===== config.mk =====
export PLATFORM = ihp-sg13g2
export DESIGN_NAME = firc_out_packer
export DESIGN_NICKNAME = d
export VERILOG_FILES = /design/src/rtl/fir_structs.sv /design/src/rtl/firc_round_sat.sv /design/src/rtl/firc_out_packer.sv
export SDC_FILE = /design/constraint.sdc
export NUM_CORES = 1
export LEC_CHECK = 0
export BUFFER_PORTS_ARGS = -buffer_cell sg13g2_buf_2
export CORE_AREA = 20 20 202 386
export DETAILED_ROUTE_END_ITERATION = 8
export DIE_AREA = 0 0 222 406
export PLACE_DENSITY = 0.8
export SYNTH_ARGS = -nofsm -noshare
export SYNTH_HDL_FRONTEND = slang
export SYNTH_SLANG_ARGS = --single-unit

===== constraint.sdc =====
create_clock -name clk -period 2 [get_ports clk]
set_input_delay 0.2 -clock clk [delete_from_list [all_inputs] [get_ports clk]]
set_output_delay 0.2 -clock clk [all_outputs]
set_load 0.005 [all_outputs]

===== src/rtl/fir_structs.sv =====
`default_nettype none
// ============================================================================
// Module   : fir_structs (package)
// Purpose  : Shared types and constants for the FIR complex datapath.
//            Holds the packed output-sample record and the default output
//            width / rounding shift used by firc_out_packer.
// Revision : 1.0  initial release
// ============================================================================
package fir_structs;

  // Default output width per component and number of LSBs dropped by rounding.
  localparam int FIRC_OUT_W     = 24;
  localparam int FIRC_OUT_SHIFT = 8;

  // One rounded/saturated complex output sample.
  typedef struct packed {
    logic signed [FIRC_OUT_W-1:0] I;
    logic signed [FIRC_OUT_W-1:0] Q;
  } OutSamp;

endpackage : fir_structs
`default_nettype wire


===== src/rtl/firc_round_sat.sv =====
`default_nettype none
// ============================================================================
// Module   : firc_round_sat
// Purpose  : Combinational round-half-up and saturate of a signed 32-bit
//            value down to a signed OUT_W-bit value.
// Ports    : x_i   [31:0]      signed input
//            y_o   [OUT_W-1:0] signed rounded/clamped output
//            sat_o             high when the result was clamped
// Revision : 1.0  initial release
// ============================================================================
module firc_round_sat #(
  parameter int OUT_W = 24,
  parameter int SHIFT = 8
) (
  input  logic [31:0]      x_i,
  output logic [OUT_W-1:0] y_o,
  output logic             sat_o
);

  // 33-bit working width: the rounding add can never overflow it.
  localparam logic signed [32:0] RND   = 33'sd1 <<< (SHIFT - 1);
  localparam logic signed [32:0] MAX_V = (33'sd1 <<< (OUT_W - 1)) - 33'sd1;
  localparam logic signed [32:0] MIN_V = -(33'sd1 <<< (OUT_W - 1));

  logic signed [32:0] sum_w;
  logic signed [32:0] r_w;

  always_comb begin
    sum_w = $signed({x_i[31], x_i}) + RND;
    r_w   = sum_w >>> SHIFT;
    y_o   = r_w[OUT_W-1:0];
    sat_o = 1'b0;
    if (r_w > MAX_V) begin
      y_o   = MAX_V[OUT_W-1:0];
      sat_o = 1'b1;
    end else if (r_w < MIN_V) begin
      y_o   = MIN_V[OUT_W-1:0];
      sat_o = 1'b1;
    end
  end

endmodule : firc_round_sat
`default_nettype wire


===== src/rtl/firc_out_packer.sv =====
`default_nettype none
// ============================================================================
// Module   : firc_out_packer
// Purpose  : Rounds/saturates the FIR complex result stream to OUT_W bits,
//            buffers it in a DEPTH-entry FIFO and presents a valid/ready
//            stream. The input has no backpressure; results arriving while
//            the FIFO is full (and not popping) are dropped and flagged.
// Ports    : clk, Reset (async, active high)
//            PushIn, FI, FQ        FIR result stream in
//            OutValid, OutReady    output handshake
//            OutI, OutQ            head-of-FIFO entry (combinational read)
//            Count                 FIFO occupancy
//            Overflow, SatSeen     sticky status flags
//            DropCnt               saturating drop counter (optional)
// Options  : FIRC_OUT_DROPCNT_EN - when defined, adds the DropCnt output.
// Revision : 1.0  initial release
// ============================================================================
module firc_out_packer
  import fir_structs::*;
#(
  parameter int DEPTH = 8,
  parameter int OUT_W = FIRC_OUT_W,
  parameter int SHIFT = FIRC_OUT_SHIFT
) (
  input  logic                     clk,
  input  logic                     Reset,
  input  logic                     PushIn,
  input  logic [31:0]              FI,
  input  logic [31:0]              FQ,
  output logic                     OutValid,
  input  logic                     OutReady,
  output logic [OUT_W-1:0]         OutI,
  output logic [OUT_W-1:0]         OutQ,
  output logic [$clog2(DEPTH):0]   Count,
  output logic                     Overflow,
`ifdef FIRC_OUT_DROPCNT_EN
  output logic [15:0]              DropCnt,
`endif
  output logic                     SatSeen
);

  localparam int AW = $clog2(DEPTH);
  localparam int CW = AW + 1;
  localparam int EW = 2 * OUT_W;
  localparam logic [CW-1:0] FULL_CNT = CW'(DEPTH);

  // --------------------------------------------------------------------------
  // Stage 1: round + saturate, registered
  // --------------------------------------------------------------------------
  logic [OUT_W-1:0] i_rs_w, q_rs_w;
  logic             i_sat_w, q_sat_w;

  firc_round_sat #(.OUT_W(OUT_W), .SHIFT(SHIFT)) u_rs_i (
    .x_i   (FI),
    .y_o   (i_rs_w),
    .sat_o (i_sat_w)
  );

  firc_round_sat #(.OUT_W(OUT_W), .SHIFT(SHIFT)) u_rs_q (
    .x_i   (FQ),
    .y_o   (q_rs_w),
    .sat_o (q_sat_w)
  );

  logic             s1_valid_q;
  logic [OUT_W-1:0] s1_i_q, s1_q_q;
  logic             sat_seen_q;

  always_ff @(posedge clk or posedge Reset) begin
    if (Reset) begin
      s1_valid_q <= 1'b0;
      s1_i_q     <= '0;
      s1_q_q     <= '0;
      sat_seen_q <= 1'b0;
    end else begin
      s1_valid_q <= PushIn;
      if (PushIn) begin
        s1_i_q <= i_rs_w;
        s1_q_q <= q_rs_w;
        if (i_sat_w || q_sat_w) begin
          sat_seen_q <= 1'b1;
        end
      end
    end
  end

  // --------------------------------------------------------------------------
  // Stage 2: FIFO (sync write, async read)
  // --------------------------------------------------------------------------
  logic [EW-1:0]  mem_q [DEPTH];
  logic [AW-1:0]  wr_ptr_q, rd_ptr_q;
  logic [CW-1:0]  count_q, count_d;
  logic           overflow_q;
  logic           pop_w, full_w, wr_en_w, drop_w;
  logic [EW-1:0]  rd_entry_w;

  assign pop_w   = (count_q != '0) && OutReady;
  assign full_w  = (count_q == FULL_CNT);
  // A full FIFO still accepts a write when the same edge pops the head.
  assign wr_en_w = s1_valid_q && (!full_w || pop_w);
  assign drop_w  = s1_valid_q && full_w && !pop_w;

  always_comb begin
    count_d = count_q;
    case ({wr_en_w, pop_w})
      2'b10:   count_d = count_q + CW'(1);
      2'b01:   count_d = count_q - CW'(1);
      default: count_d = count_q;
    endcase
  end

  // Storage is not reset: entries are only visible through count_q.
  always_ff @(posedge clk) begin
    if (wr_en_w) begin
      mem_q[wr_ptr_q] <= {s1_i_q, s1_q_q};
    end
  end

  // Pointers wrap naturally because DEPTH is a power of two.
  always_ff @(posedge clk or posedge Reset) begin
    if (Reset) begin
      wr_ptr_q   <= '0;
      rd_ptr_q   <= '0;
      count_q    <= '0;
      overflow_q <= 1'b0;
    end else begin
      if (wr_en_w) wr_ptr_q <= wr_ptr_q + AW'(1);
      if (pop_w)   rd_ptr_q <= rd_ptr_q + AW'(1);
      count_q <= count_d;
      if (drop_w) overflow_q <= 1'b1;
    end
  end

`ifdef FIRC_OUT_DROPCNT_EN
  logic [15:0] drop_cnt_q;

  always_ff @(posedge clk or posedge Reset) begin
    if (Reset) begin
      drop_cnt_q <= '0;
    end else if (drop_w && (drop_cnt_q != 16'hFFFF)) begin
      drop_cnt_q <= drop_cnt_q + 16'd1;
    end
  end

  assign DropCnt = drop_cnt_q;
`endif

  // --------------------------------------------------------------------------
  // Outputs
  // --------------------------------------------------------------------------
  assign rd_entry_w = mem_q[rd_ptr_q];
  assign OutValid   = (count_q != '0);
  // Forced to zero while empty so the outputs never expose stale storage.
  assign OutI       = OutValid ? rd_entry_w[EW-1:OUT_W] : '0;
  assign OutQ       = OutValid ? rd_entry_w[OUT_W-1:0]  : '0;
  assign Count      = count_q;
  assign Overflow   = overflow_q;
  assign SatSeen    = sat_seen_q;

endmodule : firc_out_packer
`default_nettype wire


===== ihp-sg13g2_excerpts/config.mk =====
# Some lines of ihp-sg13g2/config.mk
# A value set with ?= is a default, which the design's own settings replace.
export DONT_USE_CELLS += \
sg13g2_lgcp_1 \
sg13g2_sighold \
sg13g2_slgcp_1 \
sg13g2_dfrbp_2
export IO_PLACER_V ?= Metal2
export IO_PLACER_H ?= Metal3
export CORE_MARGIN ?= 17.5
export PLACE_DENSITY ?= 0.65
export MIN_ROUTING_LAYER    ?= Metal2
export MAX_ROUTING_LAYER    ?= Metal5

===== ihp-sg13g2_excerpts/tech.lef =====
# Some lines of ihp-sg13g2/lef/sg13g2_tech.lef
LAYER Metal2
  TYPE ROUTING ;
  DIRECTION VERTICAL ;
  PITCH 0.48 ;
  WIDTH 0.20 ;
END Metal2
LAYER Metal3
  TYPE ROUTING ;
  DIRECTION HORIZONTAL ;
  PITCH 0.42 ;
  WIDTH 0.20 ;
END Metal3
LAYER Metal4
  TYPE ROUTING ;
  DIRECTION VERTICAL ;
  PITCH 0.48 ;
  WIDTH 0.20 ;
END Metal4
LAYER Metal5
  TYPE ROUTING ;
  DIRECTION HORIZONTAL ;
  PITCH 0.42 ;
  WIDTH 0.20 ;
END Metal5
# Some lines of ihp-sg13g2/lef/sg13g2_stdcell.lef
SITE CoreSite
  CLASS CORE ;
  SIZE 0.48 BY 3.78 ;
END CoreSite

===== ihp-sg13g2_excerpts/setRC.tcl =====
# Some lines of ihp-sg13g2/setRC.tcl
# Resistance in kohm and capacitance in pF, per um of wire. Final timing uses extracted values instead.
set_layer_rc -layer Metal2 -resistance 2.53519E-03 -capacitance 1.69121E-04
set_layer_rc -layer Metal3 -resistance 1.54329E-03 -capacitance 1.82832E-04
set_layer_rc -layer Metal4 -resistance 6.31424E-04 -capacitance 1.66454E-04
set_layer_rc -layer Metal5 -resistance 6.84051E-04 -capacitance 8.57431E-05
set_wire_rc -signal -resistance 2.07259E-03 -capacitance 1.73072E-04
set_wire_rc -clock -resistance 2.48603E-03 -capacitance 1.44812E-04

===== ihp-sg13g2_excerpts/cells.lib =====
/* Parts of the Liberty data used for synthesis and timing (excerpt, values as in the source). It
   holds, for a selection of cell families, the type with the most instances after synthesis of the
   first run. Some cells of the worst setup path after layout of the first run are included. Some of
   that path's arcs have their delay table, with only the index points near the path's slews and
   loads. Further tables are examples, with their first few index points only. Everything else is
   left out. */
/* ihp-sg13g2/lib/sg13g2_stdcell_typ_1p20V_25C.lib */
library (sg13g2_stdcell_typ_1p20V_25C) {
  delay_model : table_lookup;
  capacitive_load_unit (1,pf);
  leakage_power_unit : "1pW";
  time_unit : "1ns";
  voltage_unit : "1V";
  input_threshold_pct_fall : 50;
  input_threshold_pct_rise : 50;
  nom_temperature : 25;
  nom_voltage : 1.2;
  output_threshold_pct_fall : 50;
  output_threshold_pct_rise : 50;
  slew_lower_threshold_pct_fall : 20;
  slew_lower_threshold_pct_rise : 20;
  slew_upper_threshold_pct_fall : 80;
  slew_upper_threshold_pct_rise : 80;
  operating_conditions (sg13g2_stdcell_typ_1p20V_25C) {
    process : 1;
    temperature : 25;
    voltage : 1.2;
  }
  lu_table_template (TIMING_DELAY_7x7ds1) {
    variable_1 : input_net_transition;
    variable_2 : total_output_net_capacitance;
  }
  power_lut_template (passive_POWER_7x1ds1) {
    variable_1 : input_transition_time;
  }
  cell (sg13g2_a21oi_1) {
    area : 9.072;
    cell_leakage_power : 114.477;
    pin (Y) {
      direction : "output";
      function : "!((A1*A2)+B1)";
      timing () {
        related_pin : "A2";
        timing_sense : negative_unate;
        timing_type : combinational;
        cell_fall (TIMING_DELAY_7x7ds1) {
          index_1 ("0.0186, 0.0966");
          index_2 ("0.001, 0.0234");
          values ( \
            "0.0437264, 0.138243", \
            "0.0725252, 0.175583" \
          );
        }
      }
    }
    pin (A1) {
      direction : "input";
      capacitance : 0.00301392;
      rise_capacitance : 0.00298592;
      fall_capacitance : 0.00304192;
    }
    pin (A2) {
      direction : "input";
      capacitance : 0.00304949;
      rise_capacitance : 0.00309582;
      fall_capacitance : 0.00300316;
    }
    pin (B1) {
      direction : "input";
      capacitance : 0.00287829;
      rise_capacitance : 0.0029488;
      fall_capacitance : 0.00280779;
    }
  }
  cell (sg13g2_buf_1) {
    area : 7.2576;
    cell_leakage_power : 110.317;
    pin (X) {
      direction : "output";
      function : "A";
    }
    pin (A) {
      direction : "input";
      capacitance : 0.00226339;
      rise_capacitance : 0.00229273;
      fall_capacitance : 0.00223405;
    }
  }
  cell (sg13g2_buf_2) {
    area : 9.072;
    pin (X) {
      direction : "output";
      function : "A";
      timing () {
        related_pin : "A";
        timing_sense : positive_unate;
        timing_type : combinational;
        cell_fall (TIMING_DELAY_7x7ds1) {
          index_1 ("0.0186, 0.0966");
          index_2 ("0.001, 0.0468, 0.078");
          values ( \
            "0.0610477, 0.122568, 0.157706", \
            "0.0973287, 0.160149, 0.195372" \
          );
        }
      }
    }
    pin (A) {
      direction : "input";
      capacitance : 0.00261926;
      rise_capacitance : 0.002663;
      fall_capacitance : 0.00257552;
    }
  }
  cell (sg13g2_dfrbpq_1) {
    area : 48.9888;
    cell_leakage_power : 510.516;
    pin (Q) {
      direction : "output";
      function : "IQ";
      timing () {
        related_pin : "CLK";
        timing_sense : non_unate;
        timing_type : rising_edge;
        cell_rise (TIMING_DELAY_7x7ds1) {
          index_1 ("0.0186, 0.0966, 0.174");
          index_2 ("0.039, 0.0648, 0.108");
          values ( \
            "0.264872, 0.336742, 0.456284", \
            "0.303134, 0.374646, 0.494267", \
            "0.328671, 0.400172, 0.519756" \
          );
        }
      }
    }
    pin (CLK) {
      direction : "input";
      capacitance : 0.00276968;
      rise_capacitance : 0.00296935;
      fall_capacitance : 0.00253673;
      internal_power () {
        rise_power (passive_POWER_7x1ds1) {
          index_1 ("0.0186, 0.0966, 0.174");
          values ( \
            "0.0110468, 0.0106605, 0.0106869" \
          );
        }
      }
    }
    pin (D) {
      direction : "input";
      capacitance : 0.00141962;
      rise_capacitance : 0.00140953;
      fall_capacitance : 0.00142972;
    }
    pin (RESET_B) {
      direction : "input";
      capacitance : 0.00508666;
      rise_capacitance : 0.00509659;
      fall_capacitance : 0.00507838;
    }
    ff (IQ,IQN) {
      clear : "RESET_B'";
      clocked_on : "CLK";
      next_state : "D";
    }
  }
  cell (sg13g2_mux2_1) {
    area : 18.144;
    cell_leakage_power : 246.339;
    pin (X) {
      direction : "output";
      function : "(!S*A0)+(S*A1)";
    }
    pin (A0) {
      direction : "input";
      capacitance : 0.00278055;
      rise_capacitance : 0.00282301;
      fall_capacitance : 0.00273808;
    }
    pin (A1) {
      direction : "input";
      capacitance : 0.00288461;
      rise_capacitance : 0.0029269;
      fall_capacitance : 0.00284232;
    }
    pin (S) {
      direction : "input";
      capacitance : 0.00505031;
      rise_capacitance : 0.00509659;
      fall_capacitance : 0.00500403;
    }
  }
  cell (sg13g2_nand2_1) {
    area : 7.2576;
    cell_leakage_power : 81.2456;
    pin (Y) {
      direction : "output";
      function : "!(A*B)";
    }
    pin (A) {
      direction : "input";
      capacitance : 0.00288593;
      rise_capacitance : 0.00292764;
      fall_capacitance : 0.00284422;
    }
    pin (B) {
      direction : "input";
      capacitance : 0.00297812;
      rise_capacitance : 0.00309603;
      fall_capacitance : 0.0028602;
    }
  }
  cell (sg13g2_nand2b_1) {
    area : 9.072;
    pin (Y) {
      direction : "output";
      function : "!(!A_N*B)";
      timing () {
        related_pin : "B";
        timing_sense : negative_unate;
        timing_type : combinational;
        cell_rise (TIMING_DELAY_7x7ds1) {
          index_1 ("0.0186, 0.0966");
          index_2 ("0.001, 0.0234");
          values ( \
            "0.0261567, 0.0904872", \
            "0.0523392, 0.133828" \
          );
        }
      }
    }
    pin (A_N) {
      direction : "input";
      capacitance : 0.00224218;
      rise_capacitance : 0.0022721;
      fall_capacitance : 0.00221226;
    }
    pin (B) {
      direction : "input";
      capacitance : 0.00302537;
      rise_capacitance : 0.00314371;
      fall_capacitance : 0.00290704;
    }
  }
}

# Cells and area after synthesis of the first run, for the excerpt's cell types
# cell_type count total_area_um2
set synth_cells_by_type {}
lappend synth_cells_by_type {dfrbpq_1 445 21800.0}
lappend synth_cells_by_type {mux2_1 391 7094.3}
lappend synth_cells_by_type {buf_1 91 660.4}
lappend synth_cells_by_type {a21oi_1 82 743.9}
lappend synth_cells_by_type {nand2_1 72 522.5}
lappend synth_cells_by_type {nand2b_1 54 489.9}
lappend synth_cells_by_type {buf_2 28 254.0}
lappend synth_cells_by_type {{types not in the excerpt (31)} 439 8343.9}
lappend synth_cells_by_type {{all cells} 1602 39909.0}

# Worst setup path after layout of the first run, arc by arc
# Extracted parasitics: loads include the wires, and delays are computed at the effective capacitance, not at the whole load.
dict set report layout_launch {
  path_type {flip-flop to output port}
  launch_clk_at_ns 0.2825
}
# cell_type pins edges wire_delay_in_ns in_slew_ns fanout output_load_pF arc_delay_ns t_out_ns
set layout_arcs {}
lappend layout_arcs {dfrbpq_1 {CLK to Q} {rise to rise} 0.0000 0.0245 7 0.0830 0.3879 0.6703}
lappend layout_arcs {buf_8 {A to X} {rise to rise} 0.0013 0.3388 8 0.0789 0.1884 0.8600}
lappend layout_arcs {buf_2 {A to X} {rise to rise} 0.0023 0.0614 8 0.1036 0.2248 1.0872}
lappend layout_arcs {mux4_1 {S0 to X} {rise to fall} 0.0024 0.2156 1 0.0100 0.3020 1.3915}
lappend layout_arcs {nand2b_1 {B to Y} {fall to rise} 0.0001 0.0607 1 0.0048 0.0529 1.4445}
lappend layout_arcs {a21oi_1 {A2 to Y} {rise to fall} 0.0000 0.0412 1 0.0090 0.0867 1.5313}
lappend layout_arcs {buf_2 {A to X} {fall to fall} 0.0002 0.0737 1 0.0072 0.0951 1.6266}
dict set report layout_capture {
  arrival_ns 1.6266
  t_required_ns 1.8000
  setup_slack_ns 0.1734
}

==> results of run 1 <==
[final cells by class]
cell class | count | area [sq um] | share of cell area [%]
tie | 384 | 2787 | 6.095
clock buffer | 66 | 2972 | 6.499
sequential | 445 | 21800 | 47.67
inverter | 39 | 212.3 | 0.4642
timing repair buffer | 336 | 2981 | 6.519
multi-input combinational | 920 | 14980 | 32.75
[registers in the layout, summed over array words and instances, names as in the netlist]
signal      count
SatSeen         1
Count           4
s1_q_q         24
s1_valid_q      1
s1_i_q         24
rd_ptr_q        3
wr_ptr_q        3
mem_q         384
Overflow        1
[critical path: stages, from the launching register on]
cell	delay, ns
dfrbpq_1	0.39
buf_8	0.19
buf_2	0.22
mux4_1	0.30
nand2b_1	0.05
a21oi_1	0.09
buf_2	0.10
[per-layer routing]
layer | vias up | wire [um]
Metal4 | 2 | 1217
Metal1 | 6942 | -
Metal2 | 5946 | 37440
Metal5 | - | 3
Metal3 | 175 | 29030
[repair_timing]
action,in CTS,in global routing
hold endpoints to repair,0,0
setup endpoints to repair,9,0
gates resized for setup,2,0
[logic make-up after synthesis]
kind of cell / count (synthesis)
multiplexers: 487
flip-flops: 445
buffers and inverters: 236
AND/OR/NAND/NOR: 261
XOR/XNOR: 28
AO/OA/AOI/OAI: 144
other: 1
[worst max-delay path by stage]
stage | to | slack [ns] | depth (start not counted)
4_1_cts | OutI[9] | 0.11 | 6
3_5_place_dp | mem_q[1][21] | 0.15 | 7
3_3_place_gp | mem_q[1][18] | 0.18 | 7
5_1_grt | OutI[11] | 0.02 | 6
2_1_floorplan | Count[0] | 0.52 | 1
6_report | OutI[12] | 0.17 | 6
[cells in the final DEF (no fill, tap or decap), drive strengths merged, types with 8 or more instances in the layout]
cell    instances
nor2           25
nor3           22
o21ai          26
nand3          28
and2            8
and4            8
nor2b           8
a21oi          85
xor2           13
buf           402
nand2          74
nand2b         55
nand4          15
xnor2          15
a21o           16
inv            39
dfrbpq        445
tiehi         384
a22oi          14
mux4           96
mux2          391
[where the power goes]
| group | internal [mW] | switching, mW | total (mW) |
|---|---|---|---|
| combinational | 6.21 | 3.76 | 9.97 |
| sequential | 17.4 | 1.47 | 18.9 |
| clock | 4.76 | 2.53 | 7.29 |
| total | 28.4 | 7.75 | 36.2 |
==> results.md, run 1 <==
- FP Rows: 96
- Initial Util: 60.62%
- PortBufs: 108
- Hold path depth: 3
- Fin crit share: 91.33%
- Post-DP Area: 42750 sq um
- Placement Setup Slack: 0.1485 ns
- Share of cells above drive strength 1: 11.32%
- Unrepaired setup endpoints after global routing: false
- Synth Flop Type: dfrbpq_1
- Post-DP HPWL: 51.26 mm
- Maximum buffer depth of the clock tree: 3
- Nets: 2259
- Via-to-Cell Ratio: 5.966
- Final ANT Viol Nets: 0
- H-tree Lvls: 3
- Run status: finished, final reports clean
- Most common cell in the netlist: dfrbpq_1
- Global-route wire length before repair: 102.6 mm
- Leak: 1612 nW
- Metal4 usage: 0.04788%
- XOR/XNOR share of the synthesized area: 1.018%
- Final Instance Area: 45730 sq um
- Tapcells: 0
- Mux cell area share after synthesis: 26.94%
- Root buffer cell: buf_16
- Cells after Synth: 1602
- Core Util, Final: 69.45%
- TritonCTS clock tree: built
- DR pass1 iterations: 5
- # Max-Cap Violations: 0
- IO Count: 123
- GRT busiest layer: Metal2
- Final hold vios: 0
- Post-CTS setup buffers: 0
- First DRT Iteration DRCs: 558
- Share of the synthesized area in the top cell type: 54.62%
- Final min period: 1.827 ns
- Ys Warns: 1
- Worst flop-to-flop path startpoint: Count[3]
- Overflow left after global routing: 0
- Global Route Metal3 Usage: 15.50%
- Fmax: 547.5 MHz
- Max Fanout on Critical Path: 8
- Startpoint Class: register
- Initial antenna violation count: 0
- Synth top cells by count: dfrbpq_1, mux2_1, mux4_1
- Core Area: 65840 sq um
- Setup-failing EPs final: 0
- Die extent in x: 222 um
- Sequential area share after synthesis: 54.62%
- Setup TNS: 0 ns
- Final WL: 67.69 mm
- Crit path launch: rd_ptr_q[0]
- Clk sinks: 445
- Simple-Gate Fraction of Synth Area: 5.983%
- Routed vias: 13070
- P&R area growth vs syn: 14.58%
- Clock Latency Late Sink: 0.29 ns
- All-layer global routing usage: 9.935%
- Hold Crit Class: input pin to register
- GR Util Metal2: 25.07%
- Final Skew: 0.008194 ns
- Power Total: 36.17 mW
- Final GP Congestion: 0.5176
- Wire length per cell: 30.91 um
- DP Cell Count: 2124
- DRC errors left: 0
- FF+latch count, synth: 445
- Crit end category: output port
- Max-fanout violation count: 0
- Largest net degree at the start of global routing: 9
- Largest cells by area after synthesis: dfrbpq_1, mux2_1, mux4_1
- Crit path arrival time: 1.63 ns
- Largest area contributor in the netlist: dfrbpq_1
- P per Cell Area: 791.0 nW/um^2
- R2R setup slack: 0.19 ns
- Die ar.: 90130 sq um
- Hold Slack: 0.1429 ns
- # hold bufs at CTS: 0
- Num CTS Buffers: 65
- Hold path startpoint: FI[30]
- Relative slew slack: 71.79%
- Vias in the first global route: 13910
- Cell variety after synth: 38
- Syn avg cell area: 24.91 sq um
- CTS clk-pin slew, worst paths: 0.02 ns
- Largest family of logic cells by synthesized area: multiplexers
- Height of the die: 406 um
- Complex-gate fraction of the synthesized area: 3.563%
- Final Slew Violations: 0
- Hold endpoint: s1_i_q[22]
- Finished Layout Cells: 2190
- Post-route setup slack: 0.1734 ns
- # fillers: 2737
- Worst reg2reg path depth: 7
- Ant diodes: 0
- Worst EP required: 1.80 ns
- Max rail drop VDD: 0.01386 V
- RR Endpoint: mem_q[1][21]
- Setup CP Type: register to output port
- Synth Cell Area: 39910 sq um
- Pin slew with the least headroom to its limit: 0.7073 ns
Power figures use the tool's default switching activity.
==> run 2: changes to the inputs <==
--- a/config.mk
+++ b/config.mk
@@ -7,6 +7,7 @@
 export LEC_CHECK = 0
 export BUFFER_PORTS_ARGS = -buffer_cell sg13g2_buf_2
 export CORE_AREA = 20 20 202 386
+export CTS_CLUSTER_SIZE = 8
 export DETAILED_ROUTE_END_ITERATION = 8
 export DIE_AREA = 0 0 222 406
 export PLACE_DENSITY = 0.8
==> constraint.sdc (replaced) <==
create_clock -name clk -period 2 [get_ports clk]
set_input_delay 0.2 -clock clk [delete_from_list [all_inputs] [get_ports clk]]
set_output_delay 0.2 -clock clk [all_outputs]
set_load 0.05 [all_outputs]
==> run 2 against run 1 <==
Net effect: sequential share of layout area barely moved; non-clock buffer count rose by 10; setup slack improved by 0.056 ns; sequential power barely moved; die area did not move; register-to-register slack improved by 0.04 ns; critical path type is now register to register; clock skew fell by 0.00089 ns; critical endpoint is now mem_q[3][21]; maximum frequency rose by 3.2%; count of clock-buffer cells in the layout did not move.
==> results.md, run 2 (same netlist as run 1, synthesis figures left out) <==
- Max-fanout violation count: 0 (unchanged)
- Crit-path slowest cell: nand3_1
- Post-DP HPWL: 49.70 mm (-3.0%)
- Seq pwr share: 49.8% (-2.5 points)
- Clock Latency Late Sink: 0.29 ns (about the same)
- Fmax: 564.9 MHz (+3.2%)
- Initial Util: 60.62% (unchanged)
- Most frequent cells in the layout: dfrbpq_1, mux2_1, tiehi, buf_1, buf_2
- Cell Chain, Critical Path: nor4_2, nor3_2, nand3_1, buf_8, buf_1, mux2_1
- Global-route wire length before repair: 100.5 mm (-2.0%)
- Clk sinks: 445 (unchanged)
- # hold bufs at CTS: 0 (unchanged)
- Largest registers: mem_q x384, s1_i_q x24, s1_q_q x24
- DRC errors left: 0 (unchanged)
- IO Count: 123 (unchanged)
- Final hold vios: 0 (unchanged)
- Worst EP required: 2.16 ns (+0.36 ns)
- Core Util, Final: 69.43% (about the same)
- Fin crit share: 88.52% (-2.8 points)
- TritonCTS clock tree: built
- P_sw: 9.425 mW (+22%)
- FF+latch area: 21800 sq um (unchanged)
- Ant diodes: 0 (unchanged)
- Maximum buffer depth of the clock tree: 3 (unchanged)
- Clock power share: 19.2% (-0.9 points)
- FP Rows: 96 (unchanged)
- Crit path arrival time: 1.93 ns (+0.30 ns)
- Final GP Congestion: 0.5136 (-0.77%)
- # fillers: 2712 (-0.91%)
- CTS clk-pin slew, worst paths: 0.03 ns (about the same)
- Hold Crit Class: input pin to register
- Leak: 1618 nW (+0.38%)
- Final WL: 65.57 mm (-3.1%)
- Run status: finished, final reports clean
- Unrepaired setup endpoints after global routing: false
- Max rail drop VDD: 0.01102 V (-21%)
- Setup CP Type: register to register
- Post-CTS setup buffers: 0 (unchanged)
- Max FFs per register: 384 (unchanged)
- Most common cell after layout, fill and taps aside: dfrbpq_1
- Max Fanout on Critical Path: 8 (unchanged)
- Final ANT Viol Nets: 0 (unchanged)
- Share of cells above drive strength 1: 11.05% (-0.28 points)
- Die extent in x: 222 um (unchanged)
- PortBufs: 108 (unchanged)
- P per Cell Area: 828.4 nW/um^2 (+4.7%)
- Num CTS Buffers: 65 (unchanged)
- Combinational cell fraction of total power: 31.0% (+3.4 points)
- Tapcells: 0 (unchanged)
- Core Area: 65840 sq um (unchanged)
- H-tree Lvls: 3 (unchanged)
- Via-to-Cell Ratio: 5.872 (-1.6%)
- Largest net degree at the start of global routing: 9 (unchanged)
- First DRT Iteration DRCs: 554 (-0.72%)
- Net Sw Frac: 24.89% (+3.4 points)
- Height of the die: 406 um (unchanged)
- DR pass1 iterations: 5 (unchanged)
- Nets: 2269 (+0.44%)
- P&R area growth vs syn: 14.54% (about the same)
- Final min period: 1.770 ns (-0.05635 ns)
- Routed vias: 12920 (-1.1%)
- Startpoint Class: register
- Final Skew: 0.007300 ns (-0.0008939 ns)
- Biggest register: mem_q
- Root buffer cell: buf_16
- Setup-failing EPs final: 0 (unchanged)
- Vias in the first global route: 14020 (+0.78%)
- # Max-Cap Violations: 0 (unchanged)
- Post-CTS sizing: 0 (-2)
- CP max stage delay: 0.56 ns (+0.17 ns)
- Overflow left after global routing: 0 (unchanged)
- Crit end category: register
- Initial antenna violation count: 0 (unchanged)
- Wire length per cell: 29.80 um (-3.6%)
- Relative slew slack: 75.80% (+4.0 points)
- Die ar.: 90130 sq um (unchanged)
- Final Slew Violations: 0 (unchanged)
- Multi-input gate area: 14970 sq um (about the same)
- All-layer global routing usage: 9.681% (-0.25 points)
- Pin slew with the least headroom to its limit: 0.6068 ns (-0.1004 ns)
- Int Pwr: 28.44 mW (about the same)
- Setup TNS: 0 ns (unchanged)
## run 2: power by group through the flow
| stage | Clock (mW) | Combinational (mW) | Sequential [mW] |
|---|---|---|---|
| 2_1_floorplan | 0 | 9.68 | 18.4 |
| 3_3_place_gp | 0 | 11.6 | 18.9 |
| 3_5_place_dp | 0 | 11.8 | 19.0 |
| 4_1_cts | 7.31 | 11.8 | 18.9 |
| 5_1_grt | 7.62 | 12.5 | 19.2 |
| 6_report | 7.27 | 11.7 | 18.9 |
## run 2: layout make-up
cell class / instances / share of cell area (%)
sequential: 445 / 47.69
multi-input combinational: 920 / 32.75
clock buffer: 66 / 6.502
timing repair buffer: 346 / 6.502
tie: 384 / 6.097
inverter: 39 / 0.4644
## run 2: layer usage
metal | up-vias | global-route usage (%) | routed length (um) | part of all wire, %
Metal5 | - | 0 | 2 | 0.0031
Metal4 | 2 | 0.06225 | 1038 | 1.6
Metal3 | 168 | 15.50 | 28930 | 44
Metal2 | 5781 | 23.92 | 35600 | 54
Metal1 | 6967 | - | - | -
## run 2: final timing paths
path | from | end | slack (ns) | cells after the start
hold reg to reg | s1_i_q[20] | s1_i_q[20] | 0.29 | 2
min in group asynchronous | Reset | s1_q_q[0] | 0.27 | 2
setup reg to reg | Count[0] | mem_q[3][21] | 0.23 | 6
setup / recovery | Count[0] | mem_q[3][21] | 0.23 | 6
max in group asynchronous | Reset | Count[3] | 1.15 | 4
hold / removal | FQ[31] | s1_q_q[23] | 0.13 | 3
## run 2: through the flow
step           hold slack (ns)  area, sq um  power [mW]  cells  setup WS (ns)
4_1_cts                0.09907        45710       38.07   2200         0.1320
5_1_grt                 0.1113        45710       39.37   2200        0.01996
2_1_floorplan           0.2322        42690       28.07   1985         0.5217
3_3_place_gp            0.2779        42740       30.45   2134         0.1968
6_report                0.1332        45710       37.87   2200         0.2297
3_5_place_dp            0.2796        42740       30.73   2134         0.1638
## run 2: critical path: cells and delay by family, from the launching register on
| kind | cells | cell delay, ns |
|---|---|---|
| muxes | 1 | 0.16 |
| and+or+nand+nor | 3 | 0.86 |
| buffers and inverters | 2 | 0.36 |
| DFF | 1 | 0.26 |
